==> src/rtl/kbd_pkg.sv <==
// Shared types for the PS/2 keyboard frame receiver: parity selection and FSM states.
package kbd_pkg;
  typedef enum logic [1:0] {PAR_NONE, PAR_ODD, PAR_EVEN} parity_mode_t;
  typedef enum logic [2:0] {IDLE, DATA, PARITY, STOP, CHECK} state_t;
endpackage

==> src/rtl/kbd_sync_filter.sv <==
// 2-FF synchroniser followed by a run-length glitch filter for one PS/2 line.
module kbd_sync_filter #(
  parameter int FILTER_LEN = 4
) (
  input  logic clk,
  input  logic reset,
  input  logic raw,
  output logic filt
);
  localparam int CW = (FILTER_LEN > 1) ? $clog2(FILTER_LEN) : 1;

  logic [1:0]    sync;
  logic [CW-1:0] cnt;

  // cnt tracks how many consecutive synchronised samples disagree with filt
  always_ff @(posedge clk) begin
    if (reset) begin
      sync <= 2'b11;
      cnt  <= '0;
      filt <= 1'b1;
    end else begin
      sync <= {sync[0], raw};
      if (sync[1] == filt) begin
        cnt <= '0;
      end else if (cnt == CW'(FILTER_LEN - 1)) begin
        filt <= sync[1];
        cnt  <= '0;
      end else begin
        cnt <= cnt + 1'b1;
      end
    end
  end
endmodule

==> src/rtl/kbd_frame_rx.sv <==
// PS/2 device-to-host frame receiver: filtered line sampling, frame FSM with
// parity/stop/timeout checking, and an inline output FIFO.
module kbd_frame_rx
  import kbd_pkg::*;
#(
  parameter int           DATA_BITS      = 8,
  parameter parity_mode_t PARITY_MODE    = PAR_ODD,
  parameter int           FILTER_LEN     = 4,
  parameter int           TIMEOUT_CYCLES = 50000,
  parameter int           FIFO_DEPTH     = 4
) (
  input  logic                          clk,
  input  logic                          reset,
  input  logic                          kbd_clk,
  input  logic                          kbd_dat,
  output logic [DATA_BITS-1:0]          dout,
  output logic                          dout_valid,
  input  logic                          dout_ready,
  output logic                          parity_err,
  output logic                          frame_err,
  output logic                          overflow,
  output logic                          busy,
  output logic [$clog2(FIFO_DEPTH):0]   fifo_count
);
  localparam int PW   = $clog2(FIFO_DEPTH);
  localparam int NW   = PW + 1;
  localparam int BW   = $clog2(DATA_BITS);
  localparam int TW   = $clog2(TIMEOUT_CYCLES + 1);

  logic clk_f, dat_f, clk_prev, fall;

  kbd_sync_filter #(.FILTER_LEN(FILTER_LEN)) u_clk_filt (
    .clk(clk), .reset(reset), .raw(kbd_clk), .filt(clk_f));
  kbd_sync_filter #(.FILTER_LEN(FILTER_LEN)) u_dat_filt (
    .clk(clk), .reset(reset), .raw(kbd_dat), .filt(dat_f));

  always_ff @(posedge clk) begin
    if (reset) clk_prev <= 1'b1;
    else       clk_prev <= clk_f;
  end
  assign fall = clk_prev & ~clk_f;

  state_t               state;
  logic [BW-1:0]        bcnt;
  logic [DATA_BITS-1:0] sh;
  logic [TW-1:0]        tmo;
  logic                 par_bit, stop_bit;
  logic                 par_ok;

  always_comb begin
    par_ok = 1'b1;
    if (PARITY_MODE == PAR_ODD)  par_ok = (^sh ^ par_bit) == 1'b1;
    if (PARITY_MODE == PAR_EVEN) par_ok = (^sh ^ par_bit) == 1'b0;
  end

  always_ff @(posedge clk) begin
    if (reset) begin
      state      <= IDLE;
      bcnt       <= '0;
      sh         <= '0;
      tmo        <= '0;
      par_bit    <= 1'b0;
      stop_bit   <= 1'b0;
      parity_err <= 1'b0;
      frame_err  <= 1'b0;
    end else begin
      parity_err <= 1'b0;
      frame_err  <= 1'b0;
      case (state)
        IDLE: begin
          tmo <= '0;
          if (fall) begin
            if (!dat_f) begin
              state <= DATA;
              bcnt  <= '0;
            end else begin
              frame_err <= 1'b1;
            end
          end
        end
        DATA, PARITY, STOP: begin
          if (fall) begin
            tmo <= '0;
            if (state == DATA) begin
              sh <= {dat_f, sh[DATA_BITS-1:1]};
              if (bcnt == BW'(DATA_BITS - 1))
                state <= (PARITY_MODE == PAR_NONE) ? STOP : PARITY;
              else
                bcnt <= bcnt + 1'b1;
            end else if (state == PARITY) begin
              par_bit <= dat_f;
              state   <= STOP;
            end else begin
              stop_bit <= dat_f;
              state    <= CHECK;
            end
          end else if (tmo == TW'(TIMEOUT_CYCLES - 1)) begin
            // line went quiet mid-frame: drop whatever was collected
            frame_err <= 1'b1;
            state     <= IDLE;
            tmo       <= '0;
            sh        <= '0;
          end else begin
            tmo <= tmo + 1'b1;
          end
        end
        CHECK: begin
          state <= IDLE;
          if (!stop_bit)    frame_err  <= 1'b1;
          else if (!par_ok) parity_err <= 1'b1;
        end
        default: state <= IDLE;
      endcase
    end
  end

  assign busy = (state != IDLE);

  logic [DATA_BITS-1:0] mem [FIFO_DEPTH];
  logic [PW-1:0]        wr_ptr, rd_ptr;
  logic                 push, pop, full, wr_en;

  assign push  = (state == CHECK) && stop_bit && par_ok;
  assign pop   = dout_valid && dout_ready;
  assign full  = (fifo_count == NW'(FIFO_DEPTH));
  // a full FIFO still takes the word if the head leaves in the same cycle
  assign wr_en = push && (!full || pop);

  always_ff @(posedge clk) begin
    if (wr_en) mem[wr_ptr] <= sh;
  end

  always_ff @(posedge clk) begin
    if (reset) begin
      wr_ptr     <= '0;
      rd_ptr     <= '0;
      fifo_count <= '0;
      overflow   <= 1'b0;
    end else begin
      if (wr_en) wr_ptr <= wr_ptr + 1'b1;
      if (pop)   rd_ptr <= rd_ptr + 1'b1;
      case ({wr_en, pop})
        2'b10:   fifo_count <= fifo_count + 1'b1;
        2'b01:   fifo_count <= fifo_count - 1'b1;
        default: fifo_count <= fifo_count;
      endcase
      if (push && !wr_en) overflow <= 1'b1;
    end
  end

  assign dout_valid = (fifo_count != '0);
  assign dout       = mem[rd_ptr];
endmodule

==> config.mk <==
export PLATFORM = asap7
export DESIGN_NAME = kbd_frame_rx
export DESIGN_NICKNAME = d
export VERILOG_FILES = /design/src/rtl/kbd_pkg.sv /design/src/rtl/kbd_sync_filter.sv /design/src/rtl/kbd_frame_rx.sv
export SDC_FILE = /design/constraint.sdc
export NUM_CORES = 1
export LEC_CHECK = 0
export BUFFER_PORTS_ARGS = -buffer_cell BUFx2_ASAP7_75t_R
export CAP_MARGIN = 20
export CORE_MARGIN = 2
export CORE_UTILIZATION = 50
export CORNER = TC
export CTS_BUF_LIST = BUFx8_ASAP7_75t_R
export CTS_CLUSTER_SIZE = 16
export DETAILED_ROUTE_END_ITERATION = 8
export PLACE_DENSITY = 0.65
export SKIP_LAST_GASP = 1
export SLEW_MARGIN = 0
export SYNTH_ARGS = -nofsm -noshare
export SYNTH_HDL_FRONTEND = slang
export SYNTH_HIERARCHICAL = 1
export SYNTH_MINIMUM_KEEP_SIZE = 0
export SYNTH_SLANG_ARGS = --single-unit
==> constraint.sdc <==
# times in ps, capacitances in fF
create_clock -name clk -period 1023 [get_ports clk]
set_input_delay 102.3 -clock clk [delete_from_list [all_inputs] [get_ports clk]]
set_output_delay 102.3 -clock clk [all_outputs]
set_load 1 [all_outputs]
==> qor.txt, run 1 <==
RUN STATUS
-------------------------------------------------------------------------------------
Outcome                                                                  finished clean

PLACE
-------------------------------------------------------------------------------------
Count of placed standard cells including taps                                     567
Worst-case setup slack after placement                                         634 ps
Post-detailed-placement half-perimeter wirelength                              714 um
IO Port Bufs                                                                       20
Routability congestion estimate                                                 0.535
Placed Instance Area                                                        64.4 um^2

LAYOUT
-------------------------------------------------------------------------------------
Filler Cells Inserted                                                             641
Count of nets after finishing                                                     503
Final design instance area without fill                                     66.5 um^2
Post-Layout Cell Count                                                            583
Area growth syn-to-layout                                                       5.63%
Share of post-route cells with drive strength above 1                           27.6%
Ant diodes                                                                          0
Most frequent standard cell in the layout excluding fill and tap cells   DFFHQNx1_ASAP7_75t_R
Commonest cells after routing, fill and taps aside                       DFFHQNx1_ASAP7_75t_R, INVx1_ASAP7_75t_R, AND2x2_ASAP7_75t_R

CTS
-------------------------------------------------------------------------------------
Number of clock buffers inserted by TritonCTS                                       9
Clock insertion delay at the later pin of the skew report                       55 ps
Post CTS Setup Buffer Count                                                         0
Hold-fix buffer count after cts                                                     0
Clock sink count                                                                   87
Worst-path clk slew                                                             17 ps
Cell chosen for the clock root                                           BUFx8_ASAP7_75t_R
CTS tree                                                                         done
Buffers from clock root to sink, at most                                            2
Post_cts resized                                                                    0
Number of levels in the clock H-tree                                                3

SYNTH
-------------------------------------------------------------------------------------
Syn Inst Count                                                                    498
Number of library cell types mapped by synthesis                                   29
Flop and latch count out of synthesis                                              87
Syn_area_per_cell                                                          0.126 um^2
Post-synth design cell area                                                 63.0 um^2
Async S/R FF share, synth                                                          0%
Sequential element share of the synthesized area                                40.3%
Synthesis Warnings                                                                 34
Mapped Nets                                                                       503
Most frequently used flop master after synthesis                         DFFHQNx1_ASAP7_75t_R

ROUTING
-------------------------------------------------------------------------------------
Wire length on M3                                                              479 um
Routed length per placed instance                                             1.76 um
Router iterations before antenna repair                                             4
Detailed Route WL                                                             1030 um
Via-per-instance ratio                                                           6.80
Routed Antenna Nets                                                                 0
Detailed Route Iter0 Violations                                                   127
Overall via count from detail_route                                              3967
DRT M2 WL                                                                      463 um
Post-route DRC violation count                                                      0
Length of routed M4 wiring                                                      67 um

STA
-------------------------------------------------------------------------------------
Transition time at the pin with the least slew margin                          275 ps
Post-Route Setup TNS                                                             0 ps
Post-Route Skew                                                               3.20 ps
Unrepaired setup endpoints after global routing                                    no
Maximum achievable frequency                                                 2.30 GHz
Fin. max-slew vios                                                                  0
Final period utilization                                                        42.5%
Number of hold violations in the final report                                       0
Fin worst setup slack                                                          588 ps
Setup violators final                                                               0
Post-layout min period                                                         435 ps
Max transition margin                                                           14.1%

POWER AND IR DROP
-------------------------------------------------------------------------------------
Maximum VDD drop                                                              1.44 mV
Power Density                                                            2810 nW/um^2
Leakage power                                                                 66.8 nW
Power consumption                                                            0.187 mW

CRITICAL PATH
-------------------------------------------------------------------------------------
Critical Path, Cell by Cell                                              NAND2x1, OA211x2, AO21x1, BUFx2
Required time of the critical path                                             921 ps
Worst R2R Path Depth                                                                7
Capturing element type of the critical path                                output pin
Startpoint class of the critical path                                       flip-flop
Critical register-to-register path endpoint                              tmo[14]$_SDFFE_PP0P_
End of the critical path                                                      dout[4]
Cell family with most CP delay                                             flip-flops
Data arrival time of the critical path                                         333 ps
Worst Path Buf+Inv                                                                  1
Path type of the worst setup path                                        flip-flop to output pin
Worst path slowest cell                                                  DFFHQNx1_ASAP7_75t_R
Crit Reg-Reg Startpoint                                                  tmo[0]$_SDFFE_PP0P_
WP depth                                                                            4
Maximum net fanout on the critical path                                            32
Worst setup slack for register-to-register paths                               637 ps
Critical path's largest stage delay                                            163 ps

FLOORPLAN
-------------------------------------------------------------------------------------
Die area                                                                     232 um^2
Die Y-Extent                                                                  15.2 um
Placeable core region                                                        120 um^2
Ports                                                                              21
Starting density of the core                                                    52.4%
Die extent in x                                                               15.2 um
Total number of placement rows                                                     40

GRT
-------------------------------------------------------------------------------------
Vias in the first global route                                                   3573
All-Layer GR Usage                                                              5.61%
Wire length of the first global-routing pass                                  1700 um
Maximum number of pins on one net before global-route repair                       33
Aggregate global routing overflow                                                   0

HOLD PATH
-------------------------------------------------------------------------------------
Number of stages on the worst hold path                                             1
Worst hold path type                                                     flip-flop to flip-flop

RUN
-------------------------------------------------------------------------------------
Maximum capacitance violations                                                      0

## flip-flops by register name, summed over array words and instances (netlist names), 2 cells and up, named ones only
name,flops
mem,32
tmo,16
sh,8
bcnt,3
fifo_count,3
state,3
rd_ptr,2
u_clk_filt/cnt,2
u_clk_filt/sync,2
u_dat_filt/cnt,2
u_dat_filt/sync,2
wr_ptr,2
## per-layer routing
metal	part of all wire, %	vias to the layer above	track usage (%)
M1	-	1657	-
M2	45	2152	13.8
M3	47	138	10.1
M4	6.5	20	1.81
M5	1.8	0	1.76
M6	0	0	0
M7	0	-	0
## power by group
part           switching, mW  internal (mW)  total (mW)
clock network         0.0350         0.0348      0.0698
registers            0.00162          0.102       0.104
logic                0.00707        0.00656      0.0137
total                 0.0437          0.143       0.187
## stage by stage
stage | hold slack [ps] | util, %
floorplan | 45.7 | -
global placement | 46.8 | 53.6
detailed placement | 46.6 | 53.6
CTS | 46.6 | 55.4
global route | 48.9 | 55.4
finish | 46.7 | 55.4
## cell usage after synthesis (3+ instances only)
cell type             count  area [um^2]
AND2x2_ASAP7_75t_R       44         3.85
INVx1_ASAP7_75t_R        50         2.19
OA211x2_ASAP7_75t_R      15         1.75
OAI21x1_ASAP7_75t_R      13         1.52
NAND2x1_ASAP7_75t_R      23         2.01
OR4x1_ASAP7_75t_R        10         1.02
XOR2x1_ASAP7_75t_R        4        0.700
AND3x1_ASAP7_75t_R       19         1.66
NOR2x1_ASAP7_75t_R       33         2.89
OR3x1_ASAP7_75t_R        29         2.54
AND4x1_ASAP7_75t_R        5        0.510
AO21x1_ASAP7_75t_R       32         2.80
BUFx2_ASAP7_75t_R        25         1.82
OR2x2_ASAP7_75t_R        10        0.875
BUFx3_ASAP7_75t_R         6        0.525
XNOR2x2_ASAP7_75t_R       6        0.962
OA21x2_ASAP7_75t_R       22         2.25
DFFHQNx1_ASAP7_75t_R     87         25.4
AND3x2_ASAP7_75t_R        3        0.306
AOI21x1_ASAP7_75t_R      42         4.90
OR5x1_ASAP7_75t_R         6        0.700
AO32x1_ASAP7_75t_R        3        0.350
## how the worst min path moves through the flow
stage,startpoint,to,slack [ps]
2_1_floorplan,u_clk_filt/sync[0]$_SDFF_PP1_,u_clk_filt/sync[1]$_SDFF_PP1_,46
5_1_grt,u_dat_filt/sync[0]$_SDFF_PP1_,u_dat_filt/sync[1]$_SDFF_PP1_,49
3_5_place_dp,u_dat_filt/sync[0]$_SDFF_PP1_,u_dat_filt/sync[1]$_SDFF_PP1_,47
3_3_place_gp,u_dat_filt/sync[0]$_SDFF_PP1_,u_dat_filt/sync[1]$_SDFF_PP1_,47
6_report,u_dat_filt/sync[0]$_SDFF_PP1_,u_dat_filt/sync[1]$_SDFF_PP1_,47
4_1_cts,u_dat_filt/sync[0]$_SDFF_PP1_,u_dat_filt/sync[1]$_SDFF_PP1_,47
## worst reg2reg max path, stage delays in order, from the launching register on
cell	delay, ps
DFFHQNx1_ASAP7_75t_R	72
OR4x1_ASAP7_75t_R	59
OR5x1_ASAP7_75t_R	72
OR4x1_ASAP7_75t_R	58
OR3x1_ASAP7_75t_R	46
AND2x2_ASAP7_75t_R	27
OR3x1_ASAP7_75t_R	29
AND3x2_ASAP7_75t_R	19
## final cells by class
class                      instances  area [um^2]  share of cell area (%)
timing repair buffer              20         1.46                    2.19
sequential                        87         25.4                    38.1
clock buffer                      10         1.75                    2.63
tap                               80         2.33                    3.51
inverter                          52         2.30                    3.46
multi-input combinational        328         33.0                    49.5
clock inverter                     6        0.350                   0.526
## kinds of logic after synthesis
| family | count (synthesis) | synth area share, % |
|---|---|---|
| AO/OA/AOI/OAI | 130 | 22.1 |
| XOR/XNOR | 14 | 3.70 |
| buffers and inverters | 83 | 7.39 |
| flip-flops | 87 | 40.3 |
| AND/OR/NAND/NOR | 184 | 26.5 |
Power figures use the tool's default switching activity.
==> run 2, diff against run 1 <==
- clock period: 1023 -> 429 ps (I/O delays scaled with it)
==> qor.txt, run 2 (synthesized netlist as in run 1, its figures left out) <==
ROUTING
-------------------------------------------------------------------------------------
Overall via count from detail_route                                              4086   +3.0%
Via-per-instance ratio                                                           6.90   +1.4%
Routed length per placed instance                                             1.76 um   -0.37%
Router iterations before antenna repair                                             2   -2
Routed Antenna Nets                                                                 0   unchanged
Post-route DRC violation count                                                      0   unchanged
Detailed Route WL                                                             1040 um   +1.2%
Detailed Route Iter0 Violations                                                   124   -2.4%

CRITICAL PATH
-------------------------------------------------------------------------------------
Required time of the critical path                                             478 ps   -442 ps
Maximum net fanout on the critical path                                             6   -81%
Startpoint class of the critical path                                       flip-flop
Data arrival time of the critical path                                         433 ps   +100 ps
Capturing element type of the critical path                                 flip-flop
Path type of the worst setup path                                        flip-flop to flip-flop

FLOORPLAN
-------------------------------------------------------------------------------------
Die area                                                                     232 um^2   unchanged
Total number of placement rows                                                     40   unchanged
Die extent in x                                                               15.2 um   unchanged
Ports                                                                              21   unchanged
Placeable core region                                                        120 um^2   unchanged
Starting density of the core                                                    52.4%   unchanged
Die Y-Extent                                                                  15.2 um   unchanged

PLACE
-------------------------------------------------------------------------------------
Placed Instance Area                                                        65.2 um^2   +1.2%
Post-detailed-placement half-perimeter wirelength                              720 um   +0.80%
Count of placed standard cells including taps                                     576   +1.6%
Worst-case setup slack after placement                                        52.9 ps   -581 ps
Routability congestion estimate                                                 0.537   +0.39%
IO Port Bufs                                                                       20   unchanged

CTS
-------------------------------------------------------------------------------------
Clock sink count                                                                   87   unchanged
Clock insertion delay at the later pin of the skew report                       55 ps   about the same
Post_cts resized                                                                    0   unchanged
Buffers from clock root to sink, at most                                            2   unchanged
CTS tree                                                                         done
Cell chosen for the clock root                                           BUFx8_ASAP7_75t_R
Number of clock buffers inserted by TritonCTS                                       9   unchanged
Number of levels in the clock H-tree                                                3   unchanged
Post CTS Setup Buffer Count                                                         0   unchanged
Hold-fix buffer count after cts                                                     0   unchanged
Worst-path clk slew                                                             18 ps   about the same

LAYOUT
-------------------------------------------------------------------------------------
Post-Layout Cell Count                                                            592   +1.5%
Most frequent standard cell in the layout excluding fill and tap cells   DFFHQNx1_ASAP7_75t_R
Commonest cells after routing, fill and taps aside                       DFFHQNx1_ASAP7_75t_R, INVx1_ASAP7_75t_R, AND2x2_ASAP7_75t_R
Final cell utilization of the core                                              56.3%   +0.96 points
Number of flip-flops under the largest register name                               32   unchanged
Count of nets after finishing                                                     512   +1.8%
Ant diodes                                                                          0   unchanged
Final design instance area without fill                                     67.7 um^2   +1.7%
Area growth syn-to-layout                                                       7.46%
Top Registers                                                            mem x32, tmo x16, sh x8
Most flops, register                                                              mem
Share of post-route cells with drive strength above 1                           29.3%   +1.7 points

STA
-------------------------------------------------------------------------------------
Transition time at the pin with the least slew margin                          169 ps   -106 ps
Final period utilization                                                        89.4%
Hold slack                                                                    9.41 ps   -37.3 ps
Fin. max-slew vios                                                                  0   unchanged
Maximum achievable frequency                                                 2.61 GHz
Post-Route Setup TNS                                                             0 ps   unchanged
Unrepaired setup endpoints after global routing                                    no
Fin worst setup slack                                                         45.6 ps   -543 ps
Max transition margin                                                           47.2%   +33 points
Post-Route Skew                                                               3.68 ps   +0.484 ps
Setup violators final                                                               0   unchanged
Post-layout min period                                                         383 ps
Number of hold violations in the final report                                       0   unchanged

POWER AND IR DROP
-------------------------------------------------------------------------------------
Power consumption                                                            0.467 mW   +150%
Leakage power                                                                 69.1 nW   +3.5%
Power Density                                                            6910 nW/um^2   +150%
Maximum VDD drop                                                              4.06 mV   +180%

RUN
-------------------------------------------------------------------------------------
Maximum capacitance violations                                                      0   unchanged

RUN STATUS
-------------------------------------------------------------------------------------
Outcome                                                                  finished clean

HOLD PATH
-------------------------------------------------------------------------------------
Worst hold path type                                                     input port to flip-flop

GRT
-------------------------------------------------------------------------------------
Maximum number of pins on one net before global-route repair                       33   unchanged
All-Layer GR Usage                                                              5.60%   -0.0068 points
Wire length of the first global-routing pass                                  1700 um   -0.18%
Aggregate global routing overflow                                                   0   unchanged
Vias in the first global route                                                   3706   +3.7%

## run 2: changes by cell type in the layout (fill, tap and decap cells not counted)
cell / change
INVx4_ASAP7_75t_R: -1
INVx2_ASAP7_75t_R: -1
INVx3_ASAP7_75t_R: +1
BUFx3_ASAP7_75t_R: +9
INVx1_ASAP7_75t_R: -2
BUFx8_ASAP7_75t_R: +3
## run 2: worst max-delay path, stage by stage, from the launching register on
cell and delay, ps:
DFFHQNx1_ASAP7_75t_R 71, OR4x1_ASAP7_75t_R 59, OR5x1_ASAP7_75t_R 71, OR4x1_ASAP7_75t_R 58
OR3x1_ASAP7_75t_R 45, AND2x2_ASAP7_75t_R 26, OR3x1_ASAP7_75t_R 28, AND3x2_ASAP7_75t_R 18
## run 2: area by class of cell
class,instances,area [um^2]
Fill cell,677,52.5
Multi-Input combinational cell,328,33.0
Sequential cell,87,25.4
Tap cell,80,2.33
Inverter,52,2.30
Clock buffer,13,2.27
Timing Repair Buffer,29,2.25
Clock inverter,3,0.190
## run 2: final timing paths
path	start	to	slack (ps)	cells past startpoint
hold reg to reg	u_dat_filt/sync[0]$_SDFF_PP1_	u_dat_filt/sync[1]$_SDFF_PP1_	45	1
setup / recovery	tmo[0]$_SDFFE_PP0P_	tmo[14]$_SDFFE_PP0P_	46	7
hold / removal	kbd_dat	u_dat_filt/sync[0]$_SDFF_PP1_	9	2
setup reg to reg	tmo[0]$_SDFFE_PP0P_	tmo[14]$_SDFFE_PP0P_	46	7
## run 2: power breakdown
| group | switching [mW] | internal (mW) |
|---|---|---|
| Combinational | 0.0173 | 0.0158 |
| Clock | 0.0825 | 0.105 |
| Sequential | 0.00373 | 0.243 |
| Total | 0.103 | 0.364 |
## run 2: per-layer routing
layer	wire length [um]	share of wire (%)	track usage (%)	up-vias
M7	0	0	0	-
M4	79	7.6	2.51	18
M6	0	0	0	0
M3	483	46	10.5	155
M1	-	-	-	1675
M2	463	45	13.2	2238
M5	14	1.3	1.13	0
